## src/rtl/sig_collector.sv

```systemverilog
// rtl/sig_collector.sv - MISR signature collector with serial MSB-first readout
// Absorbs registered monitor bits for WINDOW cycles, then shifts the signature out.
module sig_collector #(
  parameter int                  INPUTS   = 8,
  parameter int                  SIG_BITS = 16,
  parameter logic [SIG_BITS-1:0] POLY     = 16'h1021,
  parameter int                  WINDOW   = 256
) (
  input  logic              clk,
  input  logic              resetn,
  input  logic [INPUTS-1:0] d,
  input  logic              start,
  output logic              q,
  output logic              q_valid,
  output logic              busy,
  output logic              done
);

  localparam int MAXV = (WINDOW > SIG_BITS) ? WINDOW : SIG_BITS;
  localparam int CW   = $clog2(MAXV + 1);
  localparam logic [CW-1:0] CNT_WIN = CW'(WINDOW);
  localparam logic [CW-1:0] CNT_SHL = CW'(SIG_BITS - 1);

  typedef enum logic [1:0] {IDLE, ACCUM, SHIFT, DONE} state_t;

  state_t              state_q, state_d;
  logic [SIG_BITS-1:0] misr_q, misr_d;
  logic [INPUTS-1:0]   d_r_q;
  logic [CW-1:0]       cnt_q, cnt_d;
  logic                q_q, q_d;
  logic                q_valid_q, q_valid_d;
  logic                busy_q, busy_d;
  logic                done_q, done_d;

  logic [SIG_BITS-1:0] misr_step;
  logic [SIG_BITS-1:0] misr_shift;

  assign misr_step  = (misr_q << 1) ^ (misr_q[SIG_BITS-1] ? POLY : '0) ^ SIG_BITS'(d_r_q);
  assign misr_shift = misr_q << 1;

  // ACCUM runs WINDOW absorb cycles plus one hold cycle that loads the first output bit.
  always_comb begin
    state_d   = state_q;
    misr_d    = misr_q;
    cnt_d     = cnt_q;
    q_d       = 1'b0;
    q_valid_d = 1'b0;
    busy_d    = 1'b0;
    done_d    = 1'b0;
    case (state_q)
      IDLE: begin
        if (start) begin
          state_d = ACCUM;
          misr_d  = '0;
          cnt_d   = '0;
          busy_d  = 1'b1;
        end
      end
      ACCUM: begin
        busy_d = 1'b1;
        if (cnt_q == CNT_WIN) begin
          state_d   = SHIFT;
          cnt_d     = '0;
          q_d       = misr_q[SIG_BITS-1];
          q_valid_d = 1'b1;
        end else begin
          misr_d = misr_step;
          cnt_d  = cnt_q + 1'b1;
        end
      end
      SHIFT: begin
        misr_d = misr_shift;
        if (cnt_q == CNT_SHL) begin
          state_d = DONE;
          cnt_d   = '0;
          done_d  = 1'b1;
        end else begin
          cnt_d     = cnt_q + 1'b1;
          q_d       = misr_shift[SIG_BITS-1];
          q_valid_d = 1'b1;
          busy_d    = 1'b1;
        end
      end
      DONE: begin
        state_d = IDLE;
      end
      default: begin
        state_d = IDLE;
      end
    endcase
  end

  always_ff @(posedge clk or negedge resetn) begin
    if (!resetn) begin
      state_q   <= IDLE;
      misr_q    <= '0;
      d_r_q     <= '0;
      cnt_q     <= '0;
      q_q       <= 1'b0;
      q_valid_q <= 1'b0;
      busy_q    <= 1'b0;
      done_q    <= 1'b0;
    end else begin
      state_q   <= state_d;
      misr_q    <= misr_d;
      d_r_q     <= d;
      cnt_q     <= cnt_d;
      q_q       <= q_d;
      q_valid_q <= q_valid_d;
      busy_q    <= busy_d;
      done_q    <= done_d;
    end
  end

  assign q       = q_q;
  assign q_valid = q_valid_q;
  assign busy    = busy_q;
  assign done    = done_q;

endmodule

```

## config.mk

```make
export PLATFORM = asap7
export DESIGN_NAME = sig_collector
export DESIGN_NICKNAME = d
export VERILOG_FILES = /design/src/rtl/sig_collector.sv
export SDC_FILE = /design/constraint.sdc
export NUM_CORES = 1
export LEC_CHECK = 0
export BUFFER_PORTS_ARGS = -buffer_cell BUFx2_ASAP7_75t_R
export CAP_MARGIN = 20
export CORE_MARGIN = 0.5
export CORE_UTILIZATION = 29
export CORNER = TC
export DETAILED_ROUTE_END_ITERATION = 8
export SETUP_SLACK_MARGIN = 40.0
export SLEW_MARGIN = 20
export SYNTH_ARGS = -nofsm -noshare
export SYNTH_HDL_FRONTEND = slang
export SYNTH_SLANG_ARGS = --single-unit
```

## constraint.sdc

```tcl
# times in ps, capacitances in fF
create_clock -name clk -period 690 [get_ports clk]
set_clock_uncertainty 10 [all_clocks]
set_input_delay 0 -clock clk [delete_from_list [all_inputs] [get_ports clk]]
set_output_delay 0 -clock clk [all_outputs]
set_load 0.5 [all_outputs]
```

==> summary.md, run 1 <==
| Metric | Value |
|---|---|
| Relative slew slack | 48.3% |
| Synthesized area | 28.0 µm² |
| Final hold vios | 0 |
| Die ar. | about 120 µm² |
| R2R cell count | 5 |
| First-pass GRT wire length | about 730 µm |
| Synth area leaders | DFFASRHQNx1 53%, OAI21x1 7.5%, OR3x1 5.0% |
| TritonCTS clock tree | done |
| Post-DRT Antenna Nets | 0 |
| Internal power component | roughly 140 µW |
| Synth unique cells | 30 |
| Minimum clock period | around 320 ps |
| Overall Global Routing Usage | under 10% |
| Fmax | ~3200 MHz |
| CTS Sinks | 39 |
| FF-to-FF End | misr_q[4]$_DFFE_PN0P_ |
| Final period util | roughly 46% |
| Largest family of logic cells by synthesized area | simple AND/OR/NAND/NOR gates |
| Post-route cell area | about 36 µm² |
| Setup TNS | 0 ps |
| Setup CP Type | register to register |
| Vias per cell | roughly 5.4 |
| Post-synth ARST share | between 90% and 100% |
| Adder-cell area share of the yosys netlist | 0% |
| Buffers on Ports | 14 |
| Leak | around 23 nW |
| CP cell instances | INVx2 > NAND2x1 > OA21x2 > OR4x1 > OAI21x1 |
| Most common cell in the netlist | DFFASRHQNx1 |
| Area share of the largest cell type after synthesis | 52.8% |
| Switching share of power | between 30% and 40% |
| Die extent in x | between 10 and 15 µm |
| Synth top cells by count | 39 x DFFASRHQNx1, 18 x OAI21x1, 16 x OR3x1 |
| Max IR drop VDD | 1.19 mV |
| Clock power share | 18.3% |
| Critical Path Max Stage Delay | about 120 ps |
| GPL Wtd Cong | 0.532 |
| # resized after CTS | 0 |
| PwrDens | about 5900 nW/µm² |
| Crit path DAT | 340 ps |
| # setup viols final | 0 |
| Total Nets Final | about 280 |
| Congestion Overflow GR | 0 |
| Post-synthesis simple-gate area fraction | a little under a fifth |
| Area grow syn2layout | 28.4% |
| Outcome | complete, no violations |
| Register area | 14.8 µm² |
| Slowest-stage cell, CP | DFFASRHQNx1 |
| Cts bufs inserted | 5 |
| Non-Filler Instances | about 340 |
| Leading area contributor after synthesis | DFFASRHQNx1 |
| Yosys Warn Count | 1 |
| Clk pin slew, worst setup/hold paths | roughly 34 ps |
| RSZ-0062 raised after global routing | false |
| Synth Flop Type | DFFASRHQNx1 |
| Final wirelength | 426 µm |
| Critical Path RT | between 700 and 800 ps |
| # diodes | 0 |
| HP Class | input port to asynchronous set/reset pin |
| CP Capture Type | register |
| 1st-iter DRT viols | 56 |
| DRC | 0 |
| Synth Instances | 170 |
| Footprint of the multi-input gates | roughly 11 µm² |
| CP Buf/Inv Count | 1 |
| TritonRoute pass-1 iters | 2 |
| R2R Setup Slk | between 300 and 400 ps |
| CTS root buffer | BUFx2 |
| FF-to-FF Start | state_q[0]$_DFFE_PN0P_ |
| Clock Latency Late Sink | ~52 ps |
| Share of layout cells above drive strength 1 | 39.7% |
| Placed inst area | between 30 and 40 µm² |
| CP max FO | 17 |
| Sequential share of the synthesized area | 52.8% |
| Pwr Total | between 200 and 250 µW |
| Largest net degree at the start of global routing | 40 |
| Fin util | ~38% |
| Mean area per synthesized cell | 0.165 µm² |
| Switching power | a little over 70 µW |
| Reg power frac | 47.4% |
| Cell count after placement | ~290 |
| Fill cell count | 484 |
| I/O Pins | 15 |
| Max_cap viols | 0 |
| Synthesized flop and latch total | 39 |
| Setup crit start kind | register |
| Share of total power in combinational logic | between 30% and 40% |
| Vias | approximately 1800 |
| Fraction of synthesized cell area in xor and xnor cells | between 4 and 5% |
| H-tree depth | 2 |
| Initial Util | between 20% and 30% |
| Delay-heaviest family, CP | flip-flops |
| Core Box Area | between 90 and 100 µm² |
| Floorplan row count | 36 |
| DIE HEIGHT | 10.8 µm |
| Avg WL per Cell | 1.26 µm |
| Final Max Slew Viols | 0 |
| HPWL Detailed | ~290 µm |
| Slew @ Worst Pin | approximately 170 ps |
| Compound-gate portion of the synthesized area | 17.2% |
| CP Launch Point | state_q[0]$_DFFE_PN0P_ |
| Clock tree buffer depth | 2 |
| Vias in the first global route | 1682 |
[kinds of logic after synthesis]
group	count (synthesis)
AOI/OAI and AO/OA	42
xor gates and xnor gates	8
buffers and inverters	25
DFF	39
other	1
and+or+nand+nor	55
[worst max path at each step]
stage,end,depth (start not counted)
3_5_place_dp,misr_q[7]$_DFFE_PN0P_,5
3_3_place_gp,misr_q[7]$_DFFE_PN0P_,5
6_report,misr_q[4]$_DFFE_PN0P_,5
5_1_grt,misr_q[12]$_DFFE_PN0P_,5
4_1_cts,misr_q[15]$_DFFE_PN0P_,5
2_1_floorplan,misr_q[14]$_DFFE_PN0P_,6
[power groups by stage]
stage          registers (mW)  logic [mW]  clock network (mW)
2_1_floorplan          0.0976      0.0671                   0
3_3_place_gp            0.102      0.0679                   0
6_report                0.100      0.0724              0.0387
3_5_place_dp            0.102      0.0684                   0
5_1_grt                 0.102      0.0762              0.0416
4_1_cts                 0.100      0.0729              0.0398
[final cells by class]
class	count	area share [%]
tie cells	39	4.75
multi-input cells	105	31.8
inverters	17	2.19
repair buffers	60	12.2
clock buffers	7	2.07
well taps	72	5.84
flip-flops and latches	39	41.1
[tightest hold or removal path: stages]
cell and delay, ps:
BUFx2 13, BUFx2 15, BUFx2 16, BUFx2 72
[cells in the final DEF, fill, tap and decap left out, drive strengths merged, types with 5 or more instances in the layout]
cell / netlist / layout
AND2: 8 / 8
OAI21: 18 / 18
NAND2: 7 / 7
OA211: 5 / 5
DFFASRHQN: 39 / 39
BUF: 8 / 67
OR4: 8 / 8
OR3: 16 / 16
XNOR2: 8 / 8
INV: 17 / 17
TIEHI: 1 / 39
OA21: 11 / 11
[timing repair]
action	CTS	global route
hold endpoints to repair	48	0
setup endpoints to repair	0	0
setup buffers	0	0
hold buffers	46	0
[metal layers]
layer | wire length, µm | GRT usage, % | vias up
M7 | 0 | 0 | -
M3 | 216 | 9.96 | 47
M1 | - | - | 736
M5 | 8 | 1.32 | 0
M4 | 21 | 1.53 | 11
M6 | 0 | 0 | 0
M2 | 180 | 11.3 | 1029
[stage by stage]
step	setup WS (ps)	hold WS, ps
floorplan	416	-31.2
global placement	378	-4.50
detailed placement	374	-4.53
CTS	370	12.2
global route	358	10.3
finish	373	10.6
[sequential cells by signal (all words and copies together) (netlist names)]
register / count
d_r_q: 8
q_valid: 1
done: 1
state_q: 2
misr_q: 16
cnt_q: 9
q: 1
busy: 1
(Power assumes the default switching activity.)
==> inputs of run 2 (changes only) <==
--- a/config.mk
+++ b/config.mk
@@ -5,6 +5,7 @@
 export SDC_FILE = /design/constraint.sdc
 export NUM_CORES = 1
 export LEC_CHECK = 0
+export ABC_AREA = 1
 export BUFFER_PORTS_ARGS = -buffer_cell BUFx2_ASAP7_75t_R
 export CAP_MARGIN = 20
 export CORE_MARGIN = 0.5
==> constraint.sdc (replaced) <==
# times in ps, capacitances in fF
create_clock -name clk -period 290 [get_ports clk]
set_clock_uncertainty 10 [all_clocks]
set_input_delay 0 -clock clk [delete_from_list [all_inputs] [get_ports clk]]
set_output_delay 0 -clock clk [all_outputs]
set_load 0.5 [all_outputs]
==> run 2 against run 1 <==
Compared with the run above:
- register-to-register slack got worse by 340 ps
- global-route usage up 0.48 points
- synthesized cell count rose by 30%
- worst setup slack got worse by 340 ps
- sequential share of layout area down 9.5 points
- worst hold slack got worse by 5.4 ps
- non-clock buffer count is 32 higher
- highest routed layer unchanged
- flip-flop and latch count unchanged
- die area increased by 21%
- final area rose by 30%
- routed wire length up 29%
- core utilization grew 2.2 points
==> summary.md, run 2 <==
| Metric | Value |
|---|---|
| Outcome | complete, no violations |
| Routed length on M2 | 227 µm |
| Die ar. | 141 µm² |
| CP max FO | 8 |
| PwrDens | 17000 nW/µm² |
| Synth top cells by count | 39 x DFFASRHQNx1, 29 x INVx1, 22 x NAND2x2 |
| Most common cell in the netlist | DFFASRHQNx1 |
| Commonest non-fill, non-tap cells in the layout | 60 x BUFx2, 39 x DFFASRHQNx1, 39 x TIEHIx1, 28 x INVx1 |
| Setup TNS | 0 ps |
| Setup CP Type | register to register |
| Share of layout cells above drive strength 1 | about 46% |
| Clock tree buffer depth | 2 |
| Leading area contributor after synthesis | DFFASRHQNx1 |
| 1st-iter DRT viols | 31 |
| Fmax | between 3000 and 4000 MHz |
| Fin util | 40.1% |
| Fill cell count | between 500 and 600 |
| Vias in the first global route | 2175 |
| Crit path DAT | 283 ps |
| HP Class | input port to asynchronous set/reset pin |
| DRC | 0 |
| TritonCTS clock tree | done |
| Buffers on Ports | 14 |
| Die extent in x | roughly 12 µm |
| Avg WL per Cell | 1.27 µm |
| Final Max Slew Viols | 0 |
| Synthesized flop and latch total | 39 |
| Synth Flop Type | DFFASRHQNx1 |
| Final wirelength | 550 µm |
| # diodes | 0 |
| Cts bufs inserted | 5 |
| Clk pin slew, worst setup/hold paths | roughly 23 ps |
| Area grow syn2layout | 35.9% |
| RSZ-0062 raised after global routing | true |
| Total Nets Final | roughly 360 |
| Most common library cell in the layout ignoring fill and taps | BUFx2 |
| Post-DRT Antenna Nets | 0 |
| DR WL M4 | 23 µm |
| Synthesized area | around 34 µm² |
| HPWL Detailed | roughly 370 µm |
| Synth Instances | ~220 |
| H-tree depth | 2 |
| Initial Util | approximately 29% |
| Largest net degree at the start of global routing | 40 |
| WL M3 | 290 µm |
| Max IR drop VDD | approximately 7.8 mV |
| Final hold vios | 0 |
| Clock Latency Late Sink | roughly 57 ps |
| CTS Sinks | 39 |
| Biggest regs | misr_q (16), cnt_q (9), d_r_q (8) |
| Area share of the largest cell type after synthesis | 43.0% |
| Core Box Area | about 120 µm² |
| Overall Global Routing Usage | roughly 5.4% |
| Vias per cell | a little over 5 |
| FF-to-FF Start | state_q[1]$_DFFE_PN0P_ |
| Critical Path RT | between 300 and 400 ps |
| TritonRoute pass-1 iters | 2 |
| Yosys Warn Count | 1 |
| Mean area per synthesized cell | approximately 0.16 µm² |
| Slew @ Worst Pin | 185 ps |
| Minimum clock period | around 250 ps |
| CTS root buffer | BUFx4 |
| Vias | 2203 |
| Relative slew slack | between 40% and 50% |
| Setup crit start kind | register |
| Congestion Overflow GR | 0 |
| Post-synth ARST share | 100% |
| CP Launch Point | state_q[1]$_DFFE_PN0P_ |
| Leak | roughly 35 nW |
| DIE HEIGHT | roughly 12 µm |
| GPL Wtd Cong | 0.518 |
| Synth area leaders | DFFASRHQNx1 43%, NAND2x2 9.3%, NAND3x1 8.4% |
| Largest reg by FF count | misr_q |
| # setup viols final | 0 |
| Synth unique cells | 32 |
| Final period util | approximately 87% |
| Max reg flops | 16 |
| I/O Pins | 15 |
| Sequential share of the synthesized area | between 40% and 50% |
| Floorplan row count | 40 |
| CP Capture Type | register |
| Max_cap viols | 0 |
| First-pass GRT wire length | 953 µm |
[run 2: changes by cell type after synthesis, sizes merged, moves of 6 or more]
cell   before  now
OR3        16    3
NAND3       0   19
OAI21      18   12
INV        17   33
XOR2        0    9
OR4         8    1
OA21       11    2
NAND2       7   42
XNOR2       8    0
NOR2        3   19
[run 2: final timing paths]
kind | end | slack [ps] | cells after the start
max in group asynchronous | d_r_q[5]$_DFF_PN0_ | 220 | 4
min in group clk | busy$_DFF_PN0_ | 10 | 6
setup reg to reg | misr_q[7]$_DFFE_PN0P_ | 37 | 8
hold reg to reg | q$_DFF_PN0_ | 46 | 1
hold / removal | cnt_q[8]$_DFFE_PN0P_ | 5 | 4
setup / recovery | misr_q[7]$_DFFE_PN0P_ | 37 | 8
[run 2: cells by family (layout without fill, tap and decap cells)]
logic type                count (synthesis)  in the layout  share of synthesized area [%]
AOI/OAI and AO/OA                        29             29                           9.58
and+or+nand+nor                         104            104                           36.3
buffers and inverters                    39            133                           6.78
other                                     1             39                          0.127
DFF                                      39             39                           43.0
xor gates and xnor gates                  9              9                           4.20
[run 2: layer usage]
metal	GRT usage (%)	share of wire, %
M2	11.9	41
M7	0	0
M6	0	0
M3	11.5	53
M5	1.25	1.5
M4	1.74	4.2
[run 2: worst max-delay path: stages, from the launching register on]
cell and delay, ps:
DFFASRHQNx1 74, BUFx3 29, OAI21x1 12, AND2x4 27
INVx5 10, OAI21x1 13, BUFx10 34, NAND2x1 13
NAND2x1 11
[run 2: what timing repair did]
action,in CTS,in global routing
hold buffers,45,0
endpoints found under the hold margin,49,0
gates cloned,1,0
pin swaps,9,16
setup buffers,15,5
setup endpoints to repair,30,29
gates resized for setup,11,4
[run 2: cell type report]
class	instances	area, µm²	area share, %
clock buffer	7	0.787	1.68
inverter	33	1.59	3.40
tap	80	2.33	4.99
clock inverter	1	0.0875	0.187
tie	39	1.71	3.65
timing repair buffer	92	7.63	16.3
multi-input combinational	142	17.8	38.1
sequential	39	14.8	31.6
[run 2: through the flow]
step	setup WS, ps	power (mW)	instances	hold slack [ps]	cell area [µm²]
after floorplan	15.4	0.565	259	-31.2	36.4
after global placement	14.9	0.604	359	-4.63	40.0
after detailed placement	8.51	0.605	359	-4.53	40.0
after CTS	36.3	0.780	428	9.88	46.1
after global routing	31.0	0.826	433	9.91	46.7
final	36.9	0.795	433	5.28	46.7
[run 2: power by group]
part / internal (mW) / leakage (nW) / switching [mW] / total [mW]
clock: 0.0506 / 1.07 / 0.0549 / 0.106
combinational: 0.219 / 27.7 / 0.276 / 0.495
sequential: 0.170 / 6.14 / 0.0242 / 0.194
==> inputs of run 3 (changes only) <==
--- a/config.mk
+++ b/config.mk
@@ -6,7 +6,7 @@
 export NUM_CORES = 1
 export LEC_CHECK = 0
 export ABC_AREA = 1
-export BUFFER_PORTS_ARGS = -buffer_cell BUFx2_ASAP7_75t_R
+export BUFFER_PORTS_ARGS = -buffer_cell BUFx4_ASAP7_75t_R
 export CAP_MARGIN = 20
 export CORE_MARGIN = 0.5
 export CORE_UTILIZATION = 29
==> run 3 against run 2 <==
Compared with the run above:
- the run now ends with negative hold slack unresolved
- total power is 1.7% higher
- clock power grew 5%
- worst hold slack worse by 6.0 ps
- critical endpoint is now misr_q[2]$_DFFE_PN0P_
- largest cell class unchanged
- largest power group unchanged
==> summary.md, run 3 (synthesis results as in run 2) <==
| Metric | Value |
|---|---|
| Relative slew slack | around 44% |
| Max_cap viols | 0 |
| Setup CP Type | register to register |
| DIE HEIGHT | roughly 12 µm |
| # setup viols final | 0 |
| PwrDens | about 17000 nW/µm² |
| RSZ-0062 raised after global routing | true |
| Clock tree buffer depth | 2 |
| Slew @ Worst Pin | roughly 180 ps |
| Minimum clock period | 254 ps |
| Post-DRT Antenna Nets | 0 |
| Clock Latency Late Sink | approximately 57 ps |
| Footprint of the multi-input gates | 17.8 µm² |
| # diodes | 0 |
| Outcome | complete, but fails checks |
| Global route hottest layer | M2 |
| Floorplan row count | 40 |
| Vias in the first global route | 2160 |
| Critical Path RT | around 320 ps |
| GPL Wtd Cong | between 0.5 and 0.6 |
| TritonCTS clock tree | done |
| Grt M2 use | about an eighth |
| Largest net degree at the start of global routing | 40 |
| Clk pin slew, worst setup/hold paths | roughly 24 ps |
| I/O Pins | 15 |
| Crit path top cell by count | NAND2x2 |
| M4 global-route usage | about 1.5% |
| Vias per cell | ~5.2 |
| Vias | 2182 |
| Share of total power in combinational logic | slightly above 60% |
| Post-route cell area | about 46 µm² |
| Clock power share | between 10% and 20% |
| Final Max Slew Viols | 0 |
| Switching share of power | roughly 45% |
| Setup crit start kind | register |
| Area grow syn2layout | 35.2% |
| Largest reg by FF count | misr_q |
| HP Class | input port to asynchronous set/reset pin |
| Max IR drop VDD | around 6.2 mV |
| Critical Path Max Stage Delay | between 80 and 90 ps |
| M3 Use GR | 11.3% |
| Final hold vios | 2 |
| HPWL Detailed | about 360 µm |
| CP Capture Type | register |
| Placed inst area | about 40 µm² |
| CTS root buffer | BUFx4 |
| Core Box Area | 117 µm² |
| Delay-heaviest family, CP | simple AND/OR/NAND/NOR gates |
| Fill cell count | between 500 and 600 |
| TritonRoute pass-1 iters | 3 |
| H-tree depth | 2 |
| Share of layout cells above drive strength 1 | around 45% |
| CP Buf/Inv Count | 3 |
| Die extent in x | 11.9 µm |
| Failing checks | negative hold slack |
| Initial Util | between 20 and 30% |
| Worst hold margin | -0.760 ps |
| Final period util | between 80 and 90% |
| First-pass GRT wire length | approximately 950 µm |
| Total Nets Final | around 350 |
| Max reg flops | 16 |
| Commonest non-fill, non-tap cells in the layout | 39 x DFFASRHQNx1, 39 x TIEHIx1, 37 x BUFx2, 28 x INVx1, 28 x NAND2x2 |
| Congestion Overflow GR | 0 |
| Switching power | between 300 and 400 µW |
| CP cell instances | INVx4 > NAND2x2 > BUFx6f > NAND2x2 > BUFx6f > AND3x1 > NAND3x1 > NAND2x2 |
| Cts bufs inserted | 5 |
| CP max FO | 6 |
| Register area | between 10 and 15 µm² |
| Overall Global Routing Usage | about 5.3% |
| CTS Sinks | 39 |
| Setup TNS | 0 ps |
| Fmax | 3930 MHz |
| Internal power component | 449 µW |
| Slowest-stage cell, CP | DFFASRHQNx1 |
| Leak | roughly 35 nW |
| Avg WL per Cell | 1.31 µm |
| Buffers on Ports | 14 |
| Die ar. | roughly 140 µm² |
| Biggest regs | misr_q (16), cnt_q (9), d_r_q (8) |
| DRC | 0 |
| Crit path DAT | 285 ps |
| Pwr Total | ~810 µW |
| Reg power frac | about a quarter |
| 1st-iter DRT viols | 56 |
| Final wirelength | roughly 550 µm |
## run 3: path summary, 6_finish.rpt
check	startpoint	slack (ps)	depth (start not counted)	endpoint
setup reg to reg	state_q[1]$_DFFE_PN0P_	36	8	misr_q[2]$_DFFE_PN0P_
setup / recovery	state_q[1]$_DFFE_PN0P_	36	8	misr_q[2]$_DFFE_PN0P_
hold reg to reg	misr_q[14]$_DFFE_PN0P_	46	1	q$_DFF_PN0_
hold / removal	resetn	-0.8	3	cnt_q[8]$_DFFE_PN0P_
min in group clk	d[2]	5	5	d_r_q[2]$_DFF_PN0_
max in group asynchronous	resetn	234	3	misr_q[9]$_DFFE_PN0P_
## run 3: per-stage QoR
stage	hold slack (ps)	util (%)	cells	setup slack, ps
after global routing	2.55	39.9	421	26.6
final	-0.760	39.9	421	35.7
after floorplan	-31.2	-	259	15.4
after CTS	3.96	39.2	416	34.8
after global placement	2.55	34.7	358	17.7
after detailed placement	2.54	34.7	358	11.2
## run 3: layout make-up
type | count | share of cell area (%)
sequential | 39 | 31.8
multi-input combinational | 142 | 38.3
tie | 39 | 3.67
tap | 80 | 5.02
clock buffer | 7 | 1.85
timing repair buffer | 80 | 15.7
clock inverter | 1 | 0.188
inverter | 33 | 3.45
## run 3: repair_timing
item	in CTS	in global routing
cloned	2	0
resized for setup	13	6
pin swaps	12	14
endpoints found under the setup margin	29	29
hold buffers	37	0
setup buffers	11	5
endpoints found under the hold margin	50	0
## run 3: per-layer routing
layer  share of wire (%)  wire [µm]
M2                    41        226
M3                    52        289
M4                   4.9         27
M5                   1.4          8
M6                     0          0
M7                     0          0
## run 3: power by group through the flow
| stage | clock, mW | sequential, mW | combinational [mW] |
|---|---|---|---|
| after floorplan | 0 | 0.202 | 0.363 |
| after global placement | 0 | 0.201 | 0.408 |
| after detailed placement | 0 | 0.201 | 0.410 |
| after CTS | 0.113 | 0.196 | 0.482 |
| after global routing | 0.117 | 0.197 | 0.527 |
| final | 0.111 | 0.195 | 0.503 |
## run 3: worst register-to-register path, stage by stage, from the launching register on
cell and delay [ps]:
DFFASRHQNx1 80, INVx4 20, NAND2x2 13, BUFx6f 21, NAND2x2 15, BUFx6f 21
AND3x1 30, NAND3x1 16, NAND2x2 12
